[src/rtl/copro_issue_maindec.sv]
// Main decoder with a multi-cycle coprocessor issue FSM (IDLE/ISSUE/WAIT/WB).
// Define COPRO_PERF_CNT_EN to add the perf_stall_cycles / perf_issues counters.
module copro_issue_maindec #(
    parameter int                   NUM_COPRO = 2,
    parameter logic [NUM_COPRO-1:0] SRCA_MASK = 2'b10,
    parameter int                   TIMEOUT_W = 8
) (
    input  logic                 clk,
    input  logic                 reset,
    input  logic                 instr_valid,
    input  logic [6:0]           op,
    input  logic [NUM_COPRO-1:0] copro_done,
    output logic [NUM_COPRO-1:0] copro_start,
    output logic                 stall,
    output logic                 RegWrite,
    output logic                 MemWrite,
    output logic                 Branch,
    output logic                 Jump,
    output logic                 PCRControl,
    output logic                 ALU3SrcA,
    output logic [1:0]           ImmSrc,
    output logic [1:0]           ALU3SrcB,
    output logic [1:0]           ResultSrc,
    output logic [2:0]           ALUOp,
    output logic                 illegal,
    output logic                 timeout
`ifdef COPRO_PERF_CNT_EN
    ,
    output logic [31:0]          perf_stall_cycles,
    output logic [15:0]          perf_issues
`endif
);

    localparam int                   CH_W     = (NUM_COPRO > 1) ? $clog2(NUM_COPRO) : 1;
    localparam logic [6:0]           NUM_OP   = 7'(NUM_COPRO);
    localparam logic [TIMEOUT_W-1:0] CNT_LAST = {{(TIMEOUT_W-1){1'b1}}, 1'b0};

    localparam logic [6:0] OP_LW   = 7'b0000011;
    localparam logic [6:0] OP_SW   = 7'b0100011;
    localparam logic [6:0] OP_R    = 7'b0110011;
    localparam logic [6:0] OP_BR   = 7'b1100011;
    localparam logic [6:0] OP_IALU = 7'b0010011;
    localparam logic [6:0] OP_JAL  = 7'b1101111;
    localparam logic [6:0] OP_JALR = 7'b1100111;

    typedef enum logic [1:0] {S_IDLE, S_ISSUE, S_WAIT, S_WB} state_t;

    typedef struct packed {
        logic       reg_write;
        logic       mem_write;
        logic       branch;
        logic       jump;
        logic       pcr;
        logic       srca;
        logic [1:0] imm_src;
        logic [1:0] srcb;
        logic [1:0] result_src;
        logic [2:0] alu_op;
        logic       illegal;
    } ctl_t;

    state_t                 state, state_n;
    logic [CH_W-1:0]        ch, ch_n;
    logic [TIMEOUT_W-1:0]   cnt, cnt_n;
    logic                   timeout_n;
    ctl_t                   ctl;
    logic                   stall_c;
    logic [NUM_COPRO-1:0]   start_c;

    function automatic ctl_t decode(input logic [6:0] o);
        ctl_t c;
        c = '0;
        unique case (o)
            OP_LW:   begin c.reg_write = 1'b1; c.srcb = 2'b01; c.result_src = 2'b01; end
            OP_SW:   begin c.mem_write = 1'b1; c.imm_src = 2'b01; c.srcb = 2'b01; end
            OP_R:    begin c.reg_write = 1'b1; c.alu_op = 3'b010; end
            OP_BR:   begin c.branch = 1'b1; c.imm_src = 2'b10; c.alu_op = 3'b001; end
            OP_IALU: begin c.reg_write = 1'b1; c.srcb = 2'b01; c.alu_op = 3'b010; end
            OP_JAL:  begin c.reg_write = 1'b1; c.imm_src = 2'b11; c.result_src = 2'b10; c.jump = 1'b1; end
            OP_JALR: begin
                c.reg_write  = 1'b1;
                c.srcb       = 2'b01;
                c.result_src = 2'b10;
                c.jump       = 1'b1;
                c.pcr        = 1'b1;
            end
            default: c.illegal = 1'b1;
        endcase
        return c;
    endfunction

    always_comb begin
        // NOTE: every variable gets a default first so no path can infer a latch.
        state_n   = state;
        ch_n      = ch;
        cnt_n     = cnt;
        timeout_n = timeout;
        ctl       = '0;
        stall_c   = 1'b0;
        start_c   = '0;
        unique case (state)
            S_IDLE: begin
                if (instr_valid) begin
                    if (op < NUM_OP) begin
                        stall_c = 1'b1;
                        ch_n    = op[CH_W-1:0];
                        state_n = S_ISSUE;
                    end else begin
                        ctl = decode(op);
                    end
                end
            end
            S_ISSUE: begin
                stall_c = 1'b1;
                start_c = NUM_COPRO'(1) << ch;
                cnt_n   = '0;
                state_n = S_WAIT;
            end
            S_WAIT: begin
                stall_c = 1'b1;
                if (copro_done[ch]) begin
                    state_n = S_WB;
                end else if (cnt == CNT_LAST) begin
                    // This is the last permitted wait cycle: give up, retire as NOP.
                    timeout_n = 1'b1;
                    state_n   = S_IDLE;
                end else begin
                    cnt_n = cnt + TIMEOUT_W'(1);
                end
            end
            S_WB: begin
                ctl.reg_write  = 1'b1;
                ctl.result_src = 2'b11;
                ctl.srcb       = 2'b10;
                ctl.alu_op     = 3'b110;
                ctl.srca       = SRCA_MASK[ch];
                state_n        = S_IDLE;
            end
            default: state_n = S_IDLE;
        endcase
    end

    always_ff @(posedge clk or negedge reset) begin
        if (!reset) begin
            state   <= S_IDLE;
            ch      <= '0;
            cnt     <= '0;
            timeout <= 1'b0;
        end else begin
            // NOTE: state registers use non-blocking assignments so all update together at the edge.
            state   <= state_n;
            ch      <= ch_n;
            cnt     <= cnt_n;
            timeout <= timeout_n;
        end
    end

    // Outputs are forced low while reset is held, independent of the clock.
    assign copro_start = reset ? start_c : '0;
    assign stall       = reset & stall_c;
    assign RegWrite    = reset & ctl.reg_write;
    assign MemWrite    = reset & ctl.mem_write;
    assign Branch      = reset & ctl.branch;
    assign Jump        = reset & ctl.jump;
    assign PCRControl  = reset & ctl.pcr;
    assign ALU3SrcA    = reset & ctl.srca;
    assign ImmSrc      = reset ? ctl.imm_src    : 2'b00;
    assign ALU3SrcB    = reset ? ctl.srcb       : 2'b00;
    assign ResultSrc   = reset ? ctl.result_src : 2'b00;
    assign ALUOp       = reset ? ctl.alu_op     : 3'b000;
    assign illegal     = reset & ctl.illegal;

`ifdef COPRO_PERF_CNT_EN
    always_ff @(posedge clk or negedge reset) begin
        if (!reset) begin
            perf_stall_cycles <= '0;
            perf_issues       <= '0;
        end else begin
            if (stall && (perf_stall_cycles != 32'hFFFF_FFFF))
                perf_stall_cycles <= perf_stall_cycles + 32'd1;
            if (state == S_IDLE && state_n == S_ISSUE)
                perf_issues <= perf_issues + 16'd1;
        end
    end
`endif

endmodule
[config.mk]
export PLATFORM = asap7
export DESIGN_NAME = copro_issue_maindec
export DESIGN_NICKNAME = d
export VERILOG_FILES = /design/src/rtl/copro_issue_maindec.sv
export SDC_FILE = /design/constraint.sdc
export NUM_CORES = 1
export LEC_CHECK = 0
export BUFFER_PORTS_ARGS = -buffer_cell BUFx2_ASAP7_75t_R
export CELL_PAD_IN_SITES_DETAIL_PLACEMENT = 2
export CELL_PAD_IN_SITES_GLOBAL_PLACEMENT = 2
export CORE_MARGIN = 2
export CORE_UTILIZATION = 25
export CORNER = BC
export CTS_BUF_LIST = BUFx4_ASAP7_75t_R BUFx8_ASAP7_75t_R
export DETAILED_ROUTE_END_ITERATION = 8
export PLACE_DENSITY = 0.69
export SYNTH_ARGS = -nofsm -noshare
export SYNTH_HDL_FRONTEND = slang
export SYNTH_SLANG_ARGS = --single-unit
[constraint.sdc]
# times in ps, capacitances in fF
create_clock -name clk -period 610 [get_ports clk]
set_clock_uncertainty 20 [all_clocks]
set_input_delay 61 -clock clk [delete_from_list [all_inputs] [get_ports clk]]
set_output_delay 61 -clock clk [all_outputs]
set_load 0.5 [all_outputs]
* Yosys cells after proc, flatten, opt, wreduce, memory -nomap -nowiden
Index checks and enable logic that the tools add are counted. W data, S select, Z words.
Cells by class: add/subtract/negate cells 1, magnitude comparators 2, equal/unequal tests 16, shift operators 1, muxes and demuxes 39, bitwise gates (word level) 9, reductions and logical operators 12
Operators by type and width (count):
- $mux W16 | 2
- $eq A7 B7 Y1 const B | 3
- $mux W2 | 10
- $mux W8 | 2
- $pmux W8 S2 | 1
- $eq A7 B6 Y1 const B | 2
- $mux W1 | 14
- $pmux W7 S2 | 1
- $reduce_and A3 Y1 | 4
- $add A8 B1 Y8 const B | 1
- $and A1 B1 Y1 | 8
- $eq A8 B8 Y1 const B | 1
- $ne A2 B2 Y1 const B | 4
- $pmux W2 S2 | 2
- $pmux W2 S4 | 1
- $eq A7 B2 Y1 const B | 1
- $eq A7 B5 Y1 const B | 1
- $lt A7 B2 Y1 const B | 1
- $reduce_or A7 Y1 | 1
- $pmux W1 S2 | 3
- $pmux W2 S3 | 1
- $reduce_or A2 Y1 | 3
- $reduce_or A5 Y1 | 1
- $eq A2 B2 Y1 const B | 2
- other kinds (10) | 10
Storage, ports and cells: flip-flop bits (word level) 12, input port bits 12, output and inout bits 20, logic and storage cells 84

* Logic depth before layout (Yosys ltp)
depth after elaboration 7, mapped depth 6, gate-level depth less buffers 5

* Worst setup path before layout
No wires, ideal clock.
path kind input to output, from in op[5], to out ALUOp[0], data arrival time 183.9 ps, required time 529.0 ps, slack 345.1 ps, stages 6, path buffers 2, cells stage by stage BUFx2 -> OR4x1 -> AND5x1 -> AND5x1 -> AND2x2 -> BUFx2
Between the ends: word-level cells in the longest chain between the ends 7, elaborated cells on any way between the ends 10, classes of those cells order compare (1); eq/ne (3); mux (5); reduce/logical (1)
RTL lines:
- start, declared | line 11 | input logic [6:0] op,
- $eq A7 B5 Y1 or $eq A7 B6 Y1 (tied branches) | line 73 | unique case (o)
- $reduce_or A2 Y1 (no line)
- $pmux W2 S2 | line 73
- $mux W16 (*) | line 104 | if (op < NUM_OP) begin
- $mux W16 (*) | line 103 | if (instr_valid) begin
- $pmux W7 S2 (*) | line 101 | unique case (state)
- $mux W3 (*) | line 170 | assign ALUOp = reset ? ctl.alu_op : 3'b000;
- end, declared | line 24 | output logic [2:0] ALUOp,
Every way passes the cells marked *; elsewhere a longest branch is shown, timed or not.

* Worst setup path after layout
from in op[3], to out Branch
Between the ends: word-level cells in the longest chain between the ends 6, elaborated cells on any way between the ends 7, classes of those cells order compare (1); eq/ne (1); mux (4); bitwise (1)
RTL lines:
- branches (longest 2 deep; another with $lt A7 B2 Y1)
- $mux W16 (*) | line 104
- $mux W16 (*) | line 103
- $mux W4 (*) | line 101
- $and A1 B1 Y1 (*) | line 163 | assign Branch = reset & ctl.branch;
- end, declared | line 17 | output logic Branch,
Mark *: on every way between the ends.

==> qor.txt <==
Slew @ Worst Pin: 62.2 ps
Largest net degree at the start of global routing: 21
RSZ-0062 raised after global routing: false
Clk sinks: 12
Gr usage total: 3.47%
Synth area leader: DFFASRHQNx1
FFs w/ async S/R, synth: 100%
Crit Path Class: in -> out
Power Density: 6740 nW/um2
Grt total ovfl: 0
Final Cycle Share: 51.1%
Crit. End Element: output pin
Setup bufs post-CTS: 0
Pre-antenna DRT Iters: 2
Simple-gate share of the synthesized area: 42.2%
Area grow syn2layout: 30.5%
Top layer in use: M5
First-pass GRT wire length: 574 um
Chip height: 11.3 um
Seq cells post-synth: 12
Nets: 160
Status: finished, final reports clean
Most common cell after layout, fill and taps aside: BUFx2
Total routed wirelength: 363 um
P_leak: 9.18 nW
H-tree Lvls: 1
MaxCap Viol Count: 0
Routability cong.: 0.520
Distinct cells, synth: 27
Final Hold Violating Endpoints: 0
Std-Cell Rows: 26
Design Area, Final: 17.5 um2
Via count: 1,132
Worst path arrival time: 231 ps
Core box area: 50.8 um2
Min Tclk post-route: 312 ps
# IOs: 32
Hold Path Class: in -> async
Die X: 11.3 um
Starting Density: 26.5%
TritonCTS buffer count: 3
CTS tree: done
DP Worst Slack: 298 ps
Relative slew slack: 80.6%
Worst-path clk slew: 12 ps
Commonest cells after routing, fill and taps aside: 31 x BUFx2, 12 x DFFASRHQNx1, 12 x TIEHIx1
Setup slack after layout: 298 ps
Mean post-synth cell area: 0.126 um2
Fmax: 3210 MHz
Placed wire-length estimate: 297 um
Synthesis Warnings: 1
Port Buffers: 31
Clock latency on the worst-skew pair: 36 ps
M4 wire length: 22 um
Layout cell share with drive strength beyond 1: 39.0%
Max IR drop VDD: 1210 uV
Max Root-Sink Buffers: 2
Die footprint: 128 um2
N_diodes: 0
CP max FO: 11
Xor-xnor portion of the synthesized cell area: 3.58%
Syn Inst Count: 107
Post-synthesis sequential area ratio: 33.8%
Cell area after synthesis: 13.4 um2
Remaining DRCs: 0
Per-cell routed wire length: 1.83 um
Dpl cell area: 17.2 um2
Root buf cell: BUFx4
Vias in the first global route: 1,168
WL M2: 134 um
CP required: 529 ps
First DRT Iteration DRCs: 15
CTS Hold Buffers Added: 0
Fin. max-slew vios: 0
Post-synthesis adder-cell area fraction: 0%
Hold WS: 10.3 ps
Routed length on M3: 171 um
Post-synth top flop: DFFASRHQNx1
Largest family of logic cells by synthesized area: simple AND/OR/NAND/NOR gates
CTS resizes: 0
Setup TNS: 0 ps
Post-synth top area share: 33.8%
ANT nets after route: 0
Post-synthesis compound-gate area fraction: 13.7%
# setup viols final: 0
Worst setup SP type: primary input
Vias per std cell: 5.72
Top area cells in the synthesized netlist: DFFASRHQNx1 34%, AND2x2 7.2%, NAND2x1 6.5%
-- report_power, final --
part / switching, mW / leakage (nW) / internal [mW]
sequential: 0.0122 / 1.30 / 0.0310
combinational: 0.0289 / 7.65 / 0.0250
clock: 0.00933 / 0.228 / 0.0118
-- kinds of logic after synthesis --
group	Yosys count
buffers and inverters	15
and+or+nand+nor	59
AOI/OAI and AO/OA	17
xor gates and xnor gates	3
other	1
DFF	12
-- per-stage QoR --
stage               instances  utilization, %  power [mW]
floorplan                 118               -      0.0868
global placement          195            33.9      0.0976
detailed placement        195            33.9      0.0980
CTS                       198            34.5       0.120
global route              198            34.5       0.124
finish                    198            34.5       0.118
-- path summary, 6_finish.rpt --
check                           startpoint  endpoint  slack (ps)  cells after the start
worst max-delay path                 op[3]    Branch         298                      7
worst min-delay path                 reset    cnt[4]          10                      1
worst max register to register    state[1]    cnt[7]         388                      5
worst min register to register     timeout   timeout          18                      1
max in group asynchronous            reset   timeout         546                      1
min in group clk                   timeout   timeout          18                      1
-- worst max-delay path, stage by stage --
cell	delay, ps
BUFx2	16
OR3x1	19
OR4x1	15
AND5x1	51
AND5x1	37
AND2x2	17
BUFx2	13
-- flip-flops by register name (all words and copies together), names as in the netlist --
name     flops
state        2
cnt          8
timeout      1
ch           1
-- final cells by class --
| type | instances | area, um2 |
|---|---|---|
| inverter | 9 | 0.394 |
| multi-input combinational | 79 | 7.99 |
| tie | 12 | 0.525 |
| tap | 52 | 1.52 |
| fill | 326 | 33.3 |
| clock buffer | 3 | 0.306 |
| timing repair buffer | 31 | 2.26 |
| sequential | 12 | 4.55 |
-- routing by layer --
metal / global-route usage (%) / up-vias
M3: 7.05 / 55
M7: 0 / -
M2: 6.92 / 607
M1: - / 445
M4: 0.829 / 25
M6: 0 / 0
M5: 2.07 / 0
-- Yosys cell counts, types with 4 or more instances --
cell,number
AND2x2,11
AND3x1,8
AO21x1,5
BUFx2,4
DFFASRHQNx1,12
INVx1,9
NAND2x1,10
NOR2x1,7
OR3x1,5
OR4x1,5
No activity file was read; power rests on OpenSTA's default activity.
